Note: the PDK is modified. The flow below ran on IHP SG13G2 with a modified .lib file, in which the cells' delays, pin capacitances and power were randomly rescaled. The results are therefore not those of the original IHP SG13G2. The other PDK files (.lef, .gds, wire RC) are unchanged.

--- config.mk ---
export PLATFORM = ihp-sg13g2
export DESIGN_NAME = operand_seq_4b
export DESIGN_NICKNAME = d
export VERILOG_FILES = /design/src/rtl/logic4_pkg.sv /design/src/rtl/operand_seq_4b_nibble_reg.sv /design/src/rtl/operand_seq_4b.sv
export SDC_FILE = /design/constraint.sdc
export NUM_CORES = 1
export LEC_CHECK = 0
export BUFFER_PORTS_ARGS = -buffer_cell sg13g2_buf_2
export CORE_MARGIN = 20
export CORE_UTILIZATION = 39
export CTS_BUF_LIST = sg13g2_buf_8
export DETAILED_ROUTE_END_ITERATION = 16
export LIB_FILES = /design/modified/sg13g2_stdcell_typ_1p20V_25C.lib
export PLACE_DENSITY = 0.68
export SLEW_MARGIN = 10
export SYNTH_ARGS = -nofsm -noshare
export SYNTH_HDL_FRONTEND = slang
export SYNTH_HIERARCHICAL = 1
export SYNTH_SLANG_ARGS = --single-unit
--- constraint.sdc ---
create_clock -name clk -period 1.4 [get_ports clk]
set_input_delay 0.28 -clock clk [delete_from_list [all_inputs] [get_ports clk]]
set_output_delay 0.28 -clock clk [all_outputs]
set_load 0.03 [all_outputs]
--- src/rtl/logic4_pkg.sv ---
// Shared types and constants for the 4-bit logic unit sequencing front end.
package logic4_pkg;

    localparam int DEFAULT_WIDTH = 4;

    typedef enum logic [1:0] {
        LOAD_A = 2'd0,
        LOAD_B = 2'd1,
        EXEC   = 2'd2,
        RESP   = 2'd3
    } seq_state_t;

endpackage

--- src/rtl/operand_seq_4b_nibble_reg.sv ---
// Load-enabled register with synchronous reset to zero, used for operands and the result.
module nibble_reg
    import logic4_pkg::*;
#(
    parameter int WIDTH = DEFAULT_WIDTH
) (
    input  logic             clk,
    input  logic             rst,
    input  logic             load,
    input  logic [WIDTH-1:0] d,
    output logic [WIDTH-1:0] q
);

    logic [WIDTH-1:0] q_reg;

    always_ff @(posedge clk) begin
        if (rst) begin
            q_reg <= '0;
        end else if (load) begin
            q_reg <= d;
        end
    end

    assign q = q_reg;

endmodule

--- src/rtl/operand_seq_4b.sv ---
// Operand sequencer: collects A then B, holds them for the logic unit, returns Y.
// Optional res_parity output is enabled by defining OPERAND_SEQ_PARITY_EN.
module operand_seq_4b
    import logic4_pkg::*;
#(
    parameter int WIDTH = DEFAULT_WIDTH,
    parameter int CNT_W = 8
) (
    input  logic             clk,
    input  logic             rst,
    input  logic             in_valid,
    output logic             in_ready,
    input  logic [WIDTH-1:0] in_data,
    output logic [WIDTH-1:0] a_out,
    output logic [WIDTH-1:0] b_out,
    input  logic [WIDTH-1:0] y_in,
    output logic             res_valid,
    input  logic             res_ready,
    output logic [WIDTH-1:0] res_data,
    output logic             busy,
    output logic [CNT_W-1:0] op_count
`ifdef OPERAND_SEQ_PARITY_EN
    ,
    output logic             res_parity
`endif
);

    seq_state_t       state_reg;
    seq_state_t       state_next;
    logic [CNT_W-1:0] op_count_reg;
    logic             in_fire;
    logic             res_fire;
    logic             res_load;
    logic [1:0]       opnd_load;
    logic [WIDTH-1:0] opnd_q [2];

    always_ff @(posedge clk) begin
        if (rst) begin
            state_reg <= LOAD_A;
        end else begin
            state_reg <= state_next;
        end
    end

    // Handshake strobes; the ready/valid outputs themselves depend on state alone.
    always_comb begin
        in_ready   = 1'b0;
        res_valid  = 1'b0;
        busy       = 1'b0;
        state_next = state_reg;
        case (state_reg)
            LOAD_A: begin
                in_ready = 1'b1;
                if (in_valid) state_next = LOAD_B;
            end
            LOAD_B: begin
                in_ready = 1'b1;
                if (in_valid) state_next = EXEC;
            end
            EXEC: begin
                busy       = 1'b1;
                state_next = RESP;
            end
            RESP: begin
                busy      = 1'b1;
                res_valid = 1'b1;
                if (res_ready) state_next = LOAD_A;
            end
            default: state_next = LOAD_A;
        endcase
    end

    assign in_fire      = in_valid && in_ready;
    assign res_fire     = res_valid && res_ready;
    assign res_load     = (state_reg == EXEC);
    assign opnd_load[0] = in_fire && (state_reg == LOAD_A);
    assign opnd_load[1] = in_fire && (state_reg == LOAD_B);

    generate
        for (genvar gi = 0; gi < 2; gi++) begin : g_opnd
            nibble_reg #(.WIDTH(WIDTH)) u_opnd_reg (
                .clk  (clk),
                .rst  (rst),
                .load (opnd_load[gi]),
                .d    (in_data),
                .q    (opnd_q[gi])
            );
        end
    endgenerate

    assign a_out = opnd_q[0];
    assign b_out = opnd_q[1];

    nibble_reg #(.WIDTH(WIDTH)) u_res_reg (
        .clk  (clk),
        .rst  (rst),
        .load (res_load),
        .d    (y_in),
        .q    (res_data)
    );

`ifdef OPERAND_SEQ_PARITY_EN
    nibble_reg #(.WIDTH(1)) u_parity_reg (
        .clk  (clk),
        .rst  (rst),
        .load (res_load),
        .d    (^y_in),
        .q    (res_parity)
    );
`endif

    always_ff @(posedge clk) begin
        if (rst) begin
            op_count_reg <= '0;
        end else if (res_fire) begin
            op_count_reg <= op_count_reg + CNT_W'(1);
        end
    end

    assign op_count = op_count_reg;

endmodule

--- ihp-sg13g2_excerpts/config.mk ---
# From ihp-sg13g2/config.mk (excerpt)
# The design's config.mk overrides what is set with ?=.
export DONT_USE_CELLS += \
sg13g2_lgcp_1 \
sg13g2_sighold \
sg13g2_slgcp_1 \
sg13g2_dfrbp_2
export IO_PLACER_V ?= Metal2
export IO_PLACER_H ?= Metal3
export MIN_ROUTING_LAYER    ?= Metal2
export MAX_ROUTING_LAYER    ?= Metal5
--- ihp-sg13g2_excerpts/tech.lef ---
# From ihp-sg13g2/lef/sg13g2_tech.lef (excerpt)
LAYER Metal2
  TYPE ROUTING ;
  DIRECTION VERTICAL ;
  PITCH 0.48 ;
  WIDTH 0.20 ;
END Metal2
LAYER Metal3
  TYPE ROUTING ;
  DIRECTION HORIZONTAL ;
  PITCH 0.42 ;
  WIDTH 0.20 ;
END Metal3
LAYER Metal4
  TYPE ROUTING ;
  DIRECTION VERTICAL ;
  PITCH 0.48 ;
  WIDTH 0.20 ;
END Metal4
LAYER Metal5
  TYPE ROUTING ;
  DIRECTION HORIZONTAL ;
  PITCH 0.42 ;
  WIDTH 0.20 ;
END Metal5
# From ihp-sg13g2/lef/sg13g2_stdcell.lef (excerpt)
SITE CoreSite
  CLASS CORE ;
  SIZE 0.48 BY 3.78 ;
END CoreSite
--- ihp-sg13g2_excerpts/setRC.tcl ---
# From ihp-sg13g2/setRC.tcl (excerpt)
# kohm/um and pF/um, for estimates until the routed wires are extracted.
set_layer_rc -layer Metal2 -resistance 2.53519E-03 -capacitance 1.69121E-04
set_layer_rc -layer Metal3 -resistance 1.54329E-03 -capacitance 1.82832E-04
set_layer_rc -layer Metal4 -resistance 6.31424E-04 -capacitance 1.66454E-04
set_layer_rc -layer Metal5 -resistance 6.84051E-04 -capacitance 8.57431E-05
set_wire_rc -signal -resistance 2.07259E-03 -capacitance 1.73072E-04
set_wire_rc -clock -resistance 2.48603E-03 -capacitance 1.44812E-04
--- ihp-sg13g2_excerpts/modified/cells.lib ---
/* modified .lib: these are not the original PDK's values */
/* An excerpt, not the whole library; the values are the modified ones that the flow read. Cells:
   for some kinds of gate, the type with the most instances after synthesis of run 1. Some cells of
   the worst setup path after synthesis of run 1 are included. Some of that path's arcs have their
   delay table, with only the index points near the path's slews and loads. Further tables are
   examples, with their first few index points only. Everything else is left out. */
/* /design/modified/sg13g2_stdcell_typ_1p20V_25C.lib (modified) */
library (sg13g2_stdcell_typ_1p20V_25C) {
  delay_model : table_lookup;
  capacitive_load_unit (1,pf);
  leakage_power_unit : "1pW";
  time_unit : "1ns";
  voltage_unit : "1V";
  input_threshold_pct_fall : 50;
  input_threshold_pct_rise : 50;
  nom_voltage : 1.2;
  output_threshold_pct_fall : 50;
  output_threshold_pct_rise : 50;
  slew_lower_threshold_pct_fall : 20;
  slew_lower_threshold_pct_rise : 20;
  slew_upper_threshold_pct_fall : 80;
  slew_upper_threshold_pct_rise : 80;
  power_lut_template (POWER_7x7ds1) {
    variable_1 : input_transition_time;
    variable_2 : total_output_net_capacitance;
  }
  lu_table_template (TIMING_DELAY_7x7ds1) {
    variable_1 : input_net_transition;
    variable_2 : total_output_net_capacitance;
  }
  power_lut_template (passive_POWER_7x1ds1) {
    variable_1 : input_transition_time;
  }
  cell (sg13g2_a21oi_1) {
    area : 9.072;
    cell_leakage_power : 123.635;
    pin (Y) {
      direction : "output";
      function : "!((A1*A2)+B1)";
      max_capacitance : 0.3;
      timing () {
        related_pin : "A2";
        timing_sense : negative_unate;
        timing_type : combinational;
        cell_fall (TIMING_DELAY_7x7ds1) {
          index_1 ("0.0186, 0.0966");
          index_2 ("0.001, 0.0234");
          values ( \
            "0.0437264, 0.138243", \
            "0.0725252, 0.175583" \
          );
        }
      }
      internal_power () {
        related_pin : "B1";
        rise_power (POWER_7x7ds1) {
          index_1 ("0.0186, 0.0966");
          index_2 ("0.001, 0.0234, 0.039");
          values ( \
            "0.00244731, 0.00293559, 0.00289055", \
            "0.00238244, 0.00266401, 0.00271643" \
          );
        }
      }
    }
    pin (A1) {
      direction : "input";
      capacitance : 0.00364684;
    }
    pin (A2) {
      direction : "input";
      capacitance : 0.00368988;
    }
    pin (B1) {
      direction : "input";
      capacitance : 0.00348273;
    }
  }
  cell (sg13g2_and2_1) {
    area : 9.072;
    cell_leakage_power : 154.123;
    pin (X) {
      direction : "output";
      function : "(A*B)";
      max_capacitance : 0.3;
      timing () {
        related_pin : "A";
        timing_sense : positive_unate;
        timing_type : combinational;
        cell_rise (TIMING_DELAY_7x7ds1) {
          index_1 ("0.0186, 0.0966");
          index_2 ("0.001, 0.0234, 0.039");
          values ( \
            "0.0497231, 0.101311, 0.134089", \
            "0.0738654, 0.126184, 0.158904" \
          );
        }
      }
    }
    pin (A) {
      direction : "input";
      capacitance : 0.00363586;
    }
    pin (B) {
      direction : "input";
      capacitance : 0.00362665;
    }
  }
  cell (sg13g2_buf_4) {
    area : 14.5152;
    cell_leakage_power : 411.572;
    pin (X) {
      direction : "output";
      function : "A";
      max_capacitance : 1.2;
      timing () {
        related_pin : "A";
        timing_sense : positive_unate;
        timing_type : combinational;
        cell_rise (TIMING_DELAY_7x7ds1) {
          index_1 ("0.0186, 0.0966, 0.174");
          index_2 ("0.001, 0.0936");
          values ( \
            "0.0616505, 0.127431", \
            "0.0979289, 0.164738", \
            "0.1236, 0.192561" \
          );
        }
      }
    }
    pin (A) {
      direction : "input";
      capacitance : 0.0049979;
    }
  }
  cell (sg13g2_dfrbpq_1) {
    area : 48.9888;
    cell_leakage_power : 500.306;
    pin (Q) {
      direction : "output";
      function : "IQ";
      max_capacitance : 0.3;
      timing () {
        related_pin : "CLK";
        timing_sense : non_unate;
        timing_type : rising_edge;
        cell_rise (TIMING_DELAY_7x7ds1) {
          index_1 ("0.0186, 0.0966, 0.174");
          index_2 ("0.001, 0.0234");
          values ( \
            "0.101603, 0.144011", \
            "0.126024, 0.168806", \
            "0.142709, 0.185413" \
          );
        }
      }
    }
    pin (CLK) {
      direction : "input";
      capacitance : 0.00318513;
      internal_power () {
        rise_power (passive_POWER_7x1ds1) {
          index_1 ("0.0186, 0.0966, 0.174");
          values ( \
            "0.0106049, 0.0102341, 0.0102594" \
          );
        }
      }
    }
    pin (D) {
      direction : "input";
      capacitance : 0.00163256;
    }
    pin (RESET_B) {
      direction : "input";
      capacitance : 0.00584966;
    }
    ff (IQ,IQN) {
      clear : "RESET_B'";
      clocked_on : "CLK";
      next_state : "D";
    }
  }
  cell (sg13g2_inv_1) {
    area : 5.4432;
    cell_leakage_power : 44.1022;
    pin (Y) {
      direction : "output";
      function : "!(A)";
      max_capacitance : 0.3;
      timing () {
        related_pin : "A";
        timing_sense : negative_unate;
        timing_type : combinational;
        cell_rise (TIMING_DELAY_7x7ds1) {
          index_1 ("0.0186, 0.0966, 0.174");
          index_2 ("0.001, 0.0234");
          values ( \
            "0.0172743, 0.0713134", \
            "0.0334601, 0.106998", \
            "0.0415458, 0.135265" \
          );
        }
      }
    }
    pin (A) {
      direction : "input";
      capacitance : 0.0031542;
    }
  }
  cell (sg13g2_mux2_1) {
    area : 18.144;
    cell_leakage_power : 248.802;
    pin (X) {
      direction : "output";
      function : "(!S*A0)+(S*A1)";
      max_capacitance : 0.3;
      timing () {
        related_pin : "A0";
        timing_sense : positive_unate;
        timing_type : combinational;
        cell_rise (TIMING_DELAY_7x7ds1) {
          index_1 ("0.0186, 0.0966");
          index_2 ("0.001, 0.0234, 0.039");
          values ( \
            "0.0614324, 0.116346, 0.150862", \
            "0.0890472, 0.144219, 0.178811" \
          );
        }
      }
    }
    pin (A0) {
      direction : "input";
      capacitance : 0.00300299;
    }
    pin (A1) {
      direction : "input";
      capacitance : 0.00311538;
    }
    pin (S) {
      direction : "input";
      capacitance : 0.00545433;
    }
  }
  cell (sg13g2_nand2_1) {
    area : 7.2576;
    cell_leakage_power : 59.3093;
    pin (Y) {
      direction : "output";
      function : "!(A*B)";
      max_capacitance : 0.3;
      internal_power () {
        related_pin : "B";
        rise_power (POWER_7x7ds1) {
          index_1 ("0.0186, 0.0966");
          index_2 ("0.001, 0.0234, 0.039");
          values ( \
            "0.00337594, 0.00363128, 0.00358857", \
            "0.00311193, 0.00339569, 0.00340468" \
          );
        }
      }
    }
    pin (A) {
      direction : "input";
      capacitance : 0.00282821;
    }
    pin (B) {
      direction : "input";
      capacitance : 0.00291856;
    }
  }
  cell (sg13g2_nand2b_1) {
    area : 9.072;
    pin (Y) {
      direction : "output";
      function : "!(!A_N*B)";
      max_capacitance : 0.3;
      timing () {
        related_pin : "A_N";
        timing_sense : positive_unate;
        timing_type : combinational;
        cell_rise (TIMING_DELAY_7x7ds1) {
          index_1 ("0.0966, 0.174");
          index_2 ("0.001, 0.0234");
          values ( \
            "0.0862955, 0.153", \
            "0.10754, 0.174854" \
          );
        }
      }
    }
    pin (A_N) {
      direction : "input";
      capacitance : 0.00219734;
    }
    pin (B) {
      direction : "input";
      capacitance : 0.00296486;
    }
  }
  cell (sg13g2_nor2_1) {
    area : 7.2576;
    cell_leakage_power : 111.117;
    pin (Y) {
      direction : "output";
      function : "!(A+B)";
      max_capacitance : 0.3;
    }
    pin (A) {
      direction : "input";
      capacitance : 0.00322312;
    }
    pin (B) {
      direction : "input";
      capacitance : 0.0030942;
    }
  }
  cell (sg13g2_nor2b_1) {
    area : 9.072;
    pin (Y) {
      direction : "output";
      function : "!(A+!B_N)";
      max_capacitance : 0.3;
      timing () {
        related_pin : "B_N";
        timing_sense : positive_unate;
        timing_type : combinational;
        cell_rise (TIMING_DELAY_7x7ds1) {
          index_1 ("0.0186, 0.0966, 0.174");
          index_2 ("0.001, 0.0234");
          values ( \
            "0.0639826, 0.180847", \
            "0.0938318, 0.210917", \
            "0.11302, 0.230266" \
          );
        }
      }
    }
    pin (A) {
      direction : "input";
      capacitance : 0.00309889;
    }
    pin (B_N) {
      direction : "input";
      capacitance : 0.00240189;
    }
  }
  cell (sg13g2_o21ai_1) {
    area : 9.072;
    cell_leakage_power : 84.8488;
    pin (Y) {
      direction : "output";
      function : "!((A1+A2)*B1)";
      max_capacitance : 0.3;
      timing () {
        related_pin : "A1";
        timing_sense : negative_unate;
        timing_type : combinational;
        cell_rise (TIMING_DELAY_7x7ds1) {
          index_1 ("0.0186, 0.0966, 0.174");
          index_2 ("0.001, 0.0234");
          values ( \
            "0.043447, 0.145358", \
            "0.0619764, 0.166421", \
            "0.0740246, 0.184447" \
          );
        }
      }
    }
    pin (A1) {
      direction : "input";
      capacitance : 0.00451788;
    }
    pin (A2) {
      direction : "input";
      capacitance : 0.0044764;
    }
    pin (B1) {
      direction : "input";
      capacitance : 0.0043009;
    }
  }
  cell (sg13g2_or3_1) {
    area : 12.7008;
    cell_leakage_power : 120.704;
    pin (X) {
      direction : "output";
      function : "(A+B+C)";
      max_capacitance : 0.3;
      timing () {
        related_pin : "A";
        timing_sense : positive_unate;
        timing_type : combinational;
        cell_rise (TIMING_DELAY_7x7ds1) {
          index_1 ("0.0186, 0.0966");
          index_2 ("0.001, 0.0234");
          values ( \
            "0.0490629, 0.10047", \
            "0.0801359, 0.131843" \
          );
        }
      }
    }
    pin (A) {
      direction : "input";
      capacitance : 0.00259423;
    }
    pin (B) {
      direction : "input";
      capacitance : 0.00252763;
    }
    pin (C) {
      direction : "input";
      capacitance : 0.00240308;
    }
  }
  cell (sg13g2_tiehi) {
    area : 7.2576;
    cell_leakage_power : 60.9694;
    pin (L_HI) {
      direction : "output";
      function : "1";
    }
  }
  cell (sg13g2_xnor2_1) {
    area : 14.5152;
    cell_leakage_power : 239.563;
    pin (Y) {
      direction : "output";
      function : "!(A^B)";
      max_capacitance : 0.3;
      timing () {
        related_pin : "A";
        timing_sense : non_unate;
        timing_type : combinational;
        cell_rise (TIMING_DELAY_7x7ds1) {
          index_1 ("0.0186, 0.0966");
          index_2 ("0.001, 0.0234");
          values ( \
            "0.0467806, 0.160317", \
            "0.0704665, 0.187981" \
          );
        }
      }
    }
    pin (A) {
      direction : "input";
      capacitance : 0.00584666;
    }
    pin (B) {
      direction : "input";
      capacitance : 0.00529184;
    }
  }
}
# results with the modified .lib
# The excerpt's cells in the synthesized netlist of run 1
# synth_cells_by_type
cell_type	count	total_area_um2
dfrbpq_1	22	1077.8
a21oi_1	15	136.1
nand2_1	15	108.9
nand2b_1	12	108.9
nor2_1	7	50.8
nor2b_1	5	45.4
tiehi	4	29.0
inv_1	4	21.8
mux2_1	3	54.4
or3_1	3	38.1
o21ai_1	3	27.2
xnor2_1	2	29.0
and2_1	2	18.1
buf_4	1	14.5
other types (7)	10	105.2
total	108	1865.2

# Cell delays on the worst setup path before layout of run 1
# No wires, ideal clock.
# synth_launch
kind	in2reg
input_arrival_ns	0.2800
# synth_path_arcs
cell_type	pins	edges	input_slew_ns	fanout	load_pF	cell_delay_ns	t_out_ns
nor2b_1	B_N to Y	rise to rise	0.0000	3	0.0099	0.1035	0.3835
nor2b_1	B_N to Y	rise to rise	0.0988	8	0.0206	0.1966	0.5801
nand2b_1	A_N to Y	rise to rise	0.1667	1	0.0038	0.1138	0.6938
a21oi_1	A2 to Y	rise to fall	0.0403	1	0.0016	0.0545	0.7484
# synth_capture
t_arrival_ns	0.7484
required_time_ns	1.3201
path_slack_ns	0.5717

# results with the modified .lib
==> results of run 1 <==
==> worst paths after layout <==
| check | start | to | cells past startpoint |
|---|---|---|---|
| worst max-delay path | res_ready | op_count[4] | 4 |
| worst min register to register | u_res_reg/q[0] | u_res_reg/q[0] | 2 |
| worst min-delay path | u_res_reg/q[0] | u_res_reg/q[0] | 2 |
| worst max register to register | state_reg[1] | op_count[4] | 3 |
==> area by class of cell <==
type,count,area [µm²],share of cell area
Timing Repair Buffer,39,345,0.141
Clock inverter,2,10.9,0.00445
Clock buffer,5,118,0.0482
Inverter,4,21.8,0.00890
Multi-Input combinational cell,76,715,0.292
Tie cell,22,160,0.0652
Sequential cell,22,1080,0.440
==> through the flow <==
stage / utilization / power [µW]
2_1_floorplan: - / 956
3_3_place_gp: 0.526 / 1020
3_5_place_dp: 0.526 / 1020
4_1_cts: 0.555 / 1590
5_1_grt: 0.555 / 1630
6_report: 0.555 / 1580
==> synthesized netlist by cell type, drive strengths merged <==
cell type / number
a21oi: 15
a221oi: 1
a22oi: 1
and2: 2
buf: 2
dfrbpq: 22
inv: 4
mux2: 3
nand2: 15
nand2b: 12
nand3: 1
nand4: 2
nor2: 7
nor2b: 5
nor3: 3
o21ai: 3
or3: 3
tiehi: 4
xnor2: 2
xor2: 1
==> power breakdown <==
| part | switching (µW) | internal, µW |
|---|---|---|
| combinational | 77.6 | 72.0 |
| clock | 177 | 395 |
| sequential | 10.5 | 851 |
| total | 265 | 1320 |
==> routing by layer <==
layer	GRT usage	vias up	wire [µm]
Metal1	-	479	-
Metal2	0.113	362	2110
Metal3	0.0640	6	1360
Metal4	0	0	17
Metal5	0	-	0
==> tightest hold or removal path, stage by stage (launching register included) <==
cell	delay, ns
dfrbpq_1	0.11
nand2b_1	0.04
a21oi_1	0.05
==> cell families (layout without fill, tap and decap cells) <==
group           after synthesis  count (layout)  synth area share
flops                        22              22             0.578
other cells                   4              22            0.0156
simple gates                 50              50             0.230
buf+inv                       6              50            0.0233
mux                           3               3            0.0292
xor+xnor                      3               3            0.0233
compound gates               20              20             0.101
==> results.ini, run 1 <==
[status]
status = finished clean

[clock_network]
clockBufferDepth = 2
postCtsSetupBuffers = 0
cts_buffers = 5
htree_levels = 2
tritoncts = done
root_buffer = buf_8
clock_sinks = 22
cts_resized = 0
hold_buffers = 0
clk_latency_ns = 0.13
clk_pin_slew_ns = 0.02

[power_and_ir_drop]
cellPowerDensity_nw_per_um2 = 647
leakage_uw = 0.141
irDropWorstVdd_v = 0.00768

[synthesis]
synth_seq_cells = 22
netlist.area_leader.share = 0.578
ys_seq_area_frac = 0.578
synth_cells = 108
synth_cell_types = 21
ys_warn_count = 6
synth_area_um2 = 1870
synthTopCellsByArea = dfrbpq_1, a21oi_1, nand2_1
synth.largest_area_cell = dfrbpq_1
syn_area_per_cell_um2 = 17.3

[route]
route.detailed.drc = 0
via_per_inst = 4.98
wire_per_inst_um = 20.5
routed_wl_mm = 3.48
dr.first_iter.drc_count = 21
dr.pass1.iters = 4
ant_nets = 0
routed-via-count = 847

[setup_path]
r2r_slack_ns = 0.48
crit_slowest_cell = nand4_1
startpoint_type = primary input
timing.critical_path.buf_inv = 1
crit_fanout = 7
cpPeakStageDelay_ns = 0.33
critPathKind = primary input to flop
cp-end-kind = flop
cp_top_family = simple AND/OR/NAND/NOR gates
arrival_ns = 1.03
path_cells = buf_2 > nand4_1 > nor3_1 > mux2_1
cp.required_ns = 1.45

[placement]
io_buffer_count = 34
gp_congestion = 0.523
dp.cells = 163
place_area_um2 = 2320
dp_hpwl_mm = 2.86
post-place-ws_ns = 0.283

[grt]
grt_max_degree = 9
grt.total_usage = 0.0427
grt_pass1_wl_mm = 5.54
antenna_found_initial = 0
grt.overflow.total = 0
grt_pass1_vias = 889

[timing]
finalCriticalPeriod_ns = 0.977
hold_viol_final = 0
worst_pin_slew_ns = 0.368
min_period_over_period = 0.698
max_freq_ghz = 1.02
slew_headroom = 0.853
worst_hold_slack_ns = 0.230
setup_viol = 0
skew_ns = 0.00162
rsz0062_at_grt = false
drv_fanout = 0
slew_viol_final = 0
worst_slack_ns = 0.423
final.setup.tns_ns = 0

[finish]
layout_common_cells = buf_2, dfrbpq_1, tiehi
fin_area_um2 = 2450
drive_gt1_frac = 0.229
layout_commonest_cell = buf_2
nFillCells = 254
area_delta_synth_final_pct = 31.2
antennaDiodeCount = 0
stdcell_count = 170
final_nets = 182

[die]
dieArea_um2 = 11900
n_tap_cell = 0
chipWidth_um = 109
rows = 17
start_util = 0.423
core_area_um2 = 4410
die_y_um = 109
io_pins = 35

[worst_hold_path]
min_path_type = flop to flop

[job]
max-cap-violations = 0

Power figures use the tool's default switching activity.
==> run 2, diff against run 1 <==
- PLACE_DENSITY: 0.68 -> 0.7
- clock period: 1.4 -> 0.8 ns (I/O delays scaled with it)
# results with the modified .lib
==> run 2 against run 1 <==
Net effect: via count decreased by 2.0%; global-route usage increased by 0.060 points; utilization increased by 1.0 points; hold slack got worse by 0.040 ns; critical path depth decreased by 1; non-clock buffer count increased by 4; final cell count increased by 2.4%; first-iteration DRC count increased by 57%; die area unchanged; largest cell class unchanged.
==> results.ini, run 2 (synthesis results as in run 1) <==
[status]
status = finished clean

[power_and_ir_drop]
p_clk_frac = 0.364
p_sw_uw = 481
intPower_uw = 2310
leakage_uw = 0.138
power_frac_comb = 0.096
cellPowerDensity_nw_per_um2 = 1120
irDropWorstVdd_v = 0.00762
swShare = 0.172
seqPwrFrac = 0.540

[worst_hold_path]
worstHoldEndpoint = u_res_reg/q[0]
worstHoldStart = y_in[0]
hold_path_depth = 3
min_path_type = primary input to flop

[timing]
worst_pin_slew_ns = 0.188
drv_fanout = 0
slew_viol_final = 0
max_freq_ghz = 1.36
min_period_over_period = 0.920
slew_headroom = 0.925
finalCriticalPeriod_ns = 0.736
skew_ns = 0.00157
hold_viol_final = 0
rsz0062_at_grt = false
setup_viol = 0

[finish]
layout_common_cells = buf_2, dfrbpq_1, tiehi
multi_input_area_um2 = 719
seq_area_um2 = 1080
antennaDiodeCount = 0
post-route-util = 0.565
stdcell_count = 174
final_nets = 186
nFillCells = 258
drive_gt1_frac = 0.253
area_delta_synth_final_pct = 33.7
layout_commonest_cell = buf_2

[setup_path]
cp-end-kind = flop
arrival_ns = 0.79
r2r_cells = 3
r2r_slack_ns = 0.06
regToRegStartpoint = op_count[2]
critPathKind = flop to flop
startpoint_type = flop
crit_fanout = 5
cp.required_ns = 0.85
regToRegEndpoint = op_count[6]

[route]
dr.first_iter.drc_count = 33
routed-via-count = 830
routed_wl_mm = 3.49
wire_per_inst_um = 20.0
dr.pass1.iters = 4
via_per_inst = 4.77
route.detailed.drc = 0
ant_nets = 0

[clock_network]
clockBufferDepth = 2
clock_sinks = 22
clk_pin_slew_ns = 0.03
tritoncts = done
htree_levels = 2
clk_latency_ns = 0.13
hold_buffers = 0
root_buffer = buf_8
cts_buffers = 5

[placement]
gp_congestion = 0.529
io_buffer_count = 34
dp_hpwl_mm = 2.83
dp.cells = 167

[die]
start_util = 0.423
core_area_um2 = 4410
rows = 17
dieArea_um2 = 11900
chipWidth_um = 109
die_y_um = 109
io_pins = 35
n_tap_cell = 0

[grt]
grt_pass1_vias = 894
grt_max_degree = 9
grt.overflow.total = 0
antenna_found_initial = 0
grt.total_usage = 0.0433
grt_pass1_wl_mm = 5.59

[job]
max-cap-violations = 0

[run 2: area by class of cell]
class                   count  share of cell area
tie cells                  22              0.0640
inverters                   4             0.00873
repair buffers             43               0.155
clock buffers               5              0.0473
flip-flops and latches     22               0.432
clock inverters             2             0.00437
multi-input cells          76               0.288
[run 2: worst max-delay path: stages (launching register included)]
cell      delay, ns
dfrbpq_1       0.15
nand4_1        0.21
nor3_1         0.15
mux2_1         0.15
[run 2: power by group through the flow]
| stage | sequential, µW | combinational (µW) | clock, µW |
|---|---|---|---|
| global placement | 1520 | 261 | 0 |
| finish | 1510 | 267 | 1020 |
| floorplan | 1560 | 116 | 0 |
| detailed placement | 1520 | 266 | 0 |
| global route | 1510 | 292 | 1080 |
| CTS | 1510 | 266 | 1040 |
[run 2: worst max path at each step]
stage            startpoint          end  slack [ns]  cells past startpoint
2_1_floorplan  state_reg[1]  op_count[7]        0.05                      4
3_3_place_gp      res_ready  op_count[6]       0.007                      5
3_5_place_dp      res_ready  op_count[6]      -0.002                      5
4_1_cts        state_reg[0]    res_valid        0.05                      3
5_1_grt        state_reg[1]  op_count[6]        0.01                      4
6_report        op_count[2]  op_count[6]        0.06                      3
[run 2: metal layers]
| metal | global-route usage | vias to the layer above | wire (µm) |
|---|---|---|---|
| Metal4 | 0 | 0 | 38 |
| Metal5 | 0 | - | 0 |
| Metal2 | 0.116 | 344 | 2000 |
| Metal1 | - | 482 | - |
| Metal3 | 0.0637 | 4 | 1450 |
[run 2: through the flow]
step | area [µm²] | hold WS, ns | total power [µW] | worst slack [ns] | TNS (ns)
3_5_place_dp | 2360 | 0.226 | 1790 | -0.00201 | -0.00201
6_report | 2490 | 0.189 | 2790 | 0.0644 | 0
2_1_floorplan | 2000 | 0.201 | 1670 | 0.0497 | 0
3_3_place_gp | 2360 | 0.222 | 1780 | 0.00676 | 0
4_1_cts | 2490 | 0.184 | 2820 | 0.0517 | 0
5_1_grt | 2490 | 0.187 | 2880 | 0.0113 | 0
[run 2: timing repair]
action	4_1_cts	5_1_grt
setup buffers	0	0
endpoints found under the setup margin	0	1
gates resized for setup	0	2
==> run 3, diff against run 2 <==
- CTS_BUF_LIST: sg13g2_buf_8 -> default
# results with the modified .lib
==> run 3 against run 2 <==
Net effect: global-route usage about the same; clock power decreased by 48%; wire length increased by 0.66%; first-iteration DRC count increased by 36%; maximum frequency decreased by 1.1%; clock-buffer cell count increased by 2.
==> results.ini, run 3 (synthesis results as in run 1) <==
[power_and_ir_drop]
cellPowerDensity_nw_per_um2 = 942
p_sw_uw = 427
seqPwrFrac = 0.650
p_clk_frac = 0.228
irDropWorstVdd_v = 0.00654
finalPower_uw = 2310
intPower_uw = 1880
power_frac_comb = 0.122
swShare = 0.185
leakage_uw = 0.138

[setup_path]
cp.required_ns = 0.91
arrival_ns = 0.85
r2r_cells = 4
crit_path_start = state_reg[1]
cp-end-kind = flop
critPathKind = flop to flop
regToRegStartpoint = state_reg[1]
crit_slowest_cell = dfrbpq_1
path_cells = nand4_1 > buf_2 > nor3_1 > mux2_1
cpPeakStageDelay_ns = 0.17
startpoint_type = flop
crit_fanout = 7

[grt]
grt_pass1_vias = 905
use_metal3 = 0.0631
grt.overflow.total = 0
metal4_usage = 0
metal2_usage = 0.119
grt_max_degree = 9
grt.total_usage = 0.0437
top_usage_layer = Metal2
grt_pass1_wl_mm = 5.64
antenna_found_initial = 0

[placement]
gp_congestion = 0.529
place_area_um2 = 2360
dp_hpwl_mm = 2.83
dp.cells = 167
post-place-ws_ns = -0.00201
io_buffer_count = 34

[timing]
min_period_over_period = 0.930
worst_pin_slew_ns = 0.174
finalCriticalPeriod_ns = 0.744
worst_slack_ns = 0.0562
rsz0062_at_grt = false
max_freq_ghz = 1.34
drv_fanout = 0
skew_ns = 0.00435
slew_viol_final = 0
slew_headroom = 0.931
setup_viol = 0
worst_hold_slack_ns = 0.133
hold_viol_final = 0

[route]
dr.pass1.iters = 2
wire_per_inst_um = 20.2
route.detailed.drc = 0
routed-via-count = 866
ant_nets = 0
via_per_inst = 4.98
dr.first_iter.drc_count = 45
routed_wl_mm = 3.51

[clock_network]
clockBufferDepth = 2
clk_latency_ns = 0.18
cts_buffers = 5
clk_pin_slew_ns = 0.06
htree_levels = 2
clock_sinks = 22
postCtsSetupBuffers = 0
hold_buffers = 0
tritoncts = done
root_buffer = buf_2

[die]
start_util = 0.423
core_area_um2 = 4410
dieArea_um2 = 11900
n_tap_cell = 0
rows = 17
chipWidth_um = 109
die_y_um = 109
io_pins = 35

[finish]
layout_commonest_cell = buf_2
multi_input_area_um2 = 719
antennaDiodeCount = 0
stdcell_count = 174
final_nets = 186
drive_gt1_frac = 0.270
layout_common_cells = buf_2, tiehi, dfrbpq_1
nFillCells = 263
fin_area_um2 = 2450
seq_area_um2 = 1080
area_delta_synth_final_pct = 31.3

[status]
status = finished clean

[worst_hold_path]
hold_path_depth = 3
min_path_type = primary input to flop
worstHoldStart = y_in[0]

[job]
max-cap-violations = 0

-- run 3: changes by cell type in the layout (fill, tap and decap cells not counted) --
cell / change
buf_8: -4
inv_1: -2
buf_4: +1
buf_2: +5
dfrbpq_1: -1
dfrbpq_2: +1
-- run 3: per-stage QoR --
stage / setup TNS, ns / utilization
final: 0 / 0.555
after global routing: 0 / 0.555
after CTS: 0 / 0.550
after detailed placement: -0.00201 / 0.535
after global placement: 0 / 0.535
after floorplan: 0 / -
-- run 3: cell type report --
type                       count  share of cell area
inverter                       4             0.00889
tie                           22              0.0652
clock buffer                   7              0.0259
multi-input combinational     76               0.293
sequential                    22               0.441
timing repair buffer          43               0.166
-- run 3: final timing paths --
path | end | slack, ns
worst max-delay path | op_count[6] | 0.06
worst min-delay path | u_res_reg/q[0] | 0.13
worst min register to register | g_opnd[0].u_opnd_reg/q[3] | 0.24
worst max register to register | op_count[6] | 0.06
-- run 3: what timing repair did --
action                     CTS  global route
resized for setup            1             4
cloned                       0             0
setup endpoints to repair    1             2
-- run 3: per-layer routing --
layer   vias up  part of all wire  wire length (µm)
Metal3        4              0.42              1490
Metal2      380              0.58              2020
Metal1      482                 -                 -
Metal4        0            0.0011                 4
Metal5        -                 0                 0
-- run 3: worst max-delay path: cells and delay by family, from the launching register on --
family	cells	cell delay, ns
buffers and inverters	1	0.11
multiplexers	1	0.15
AND/OR/NAND/NOR	2	0.24
flip-flops	1	0.17
-- run 3: power by group through the flow --
stage	Combinational, µW	Clock (µW)	Sequential [µW]
after floorplan	116	0	1560
after global placement	261	0	1520
after detailed placement	266	0	1520
after CTS	268	546	1490
after global routing	306	594	1500
final	282	526	1500
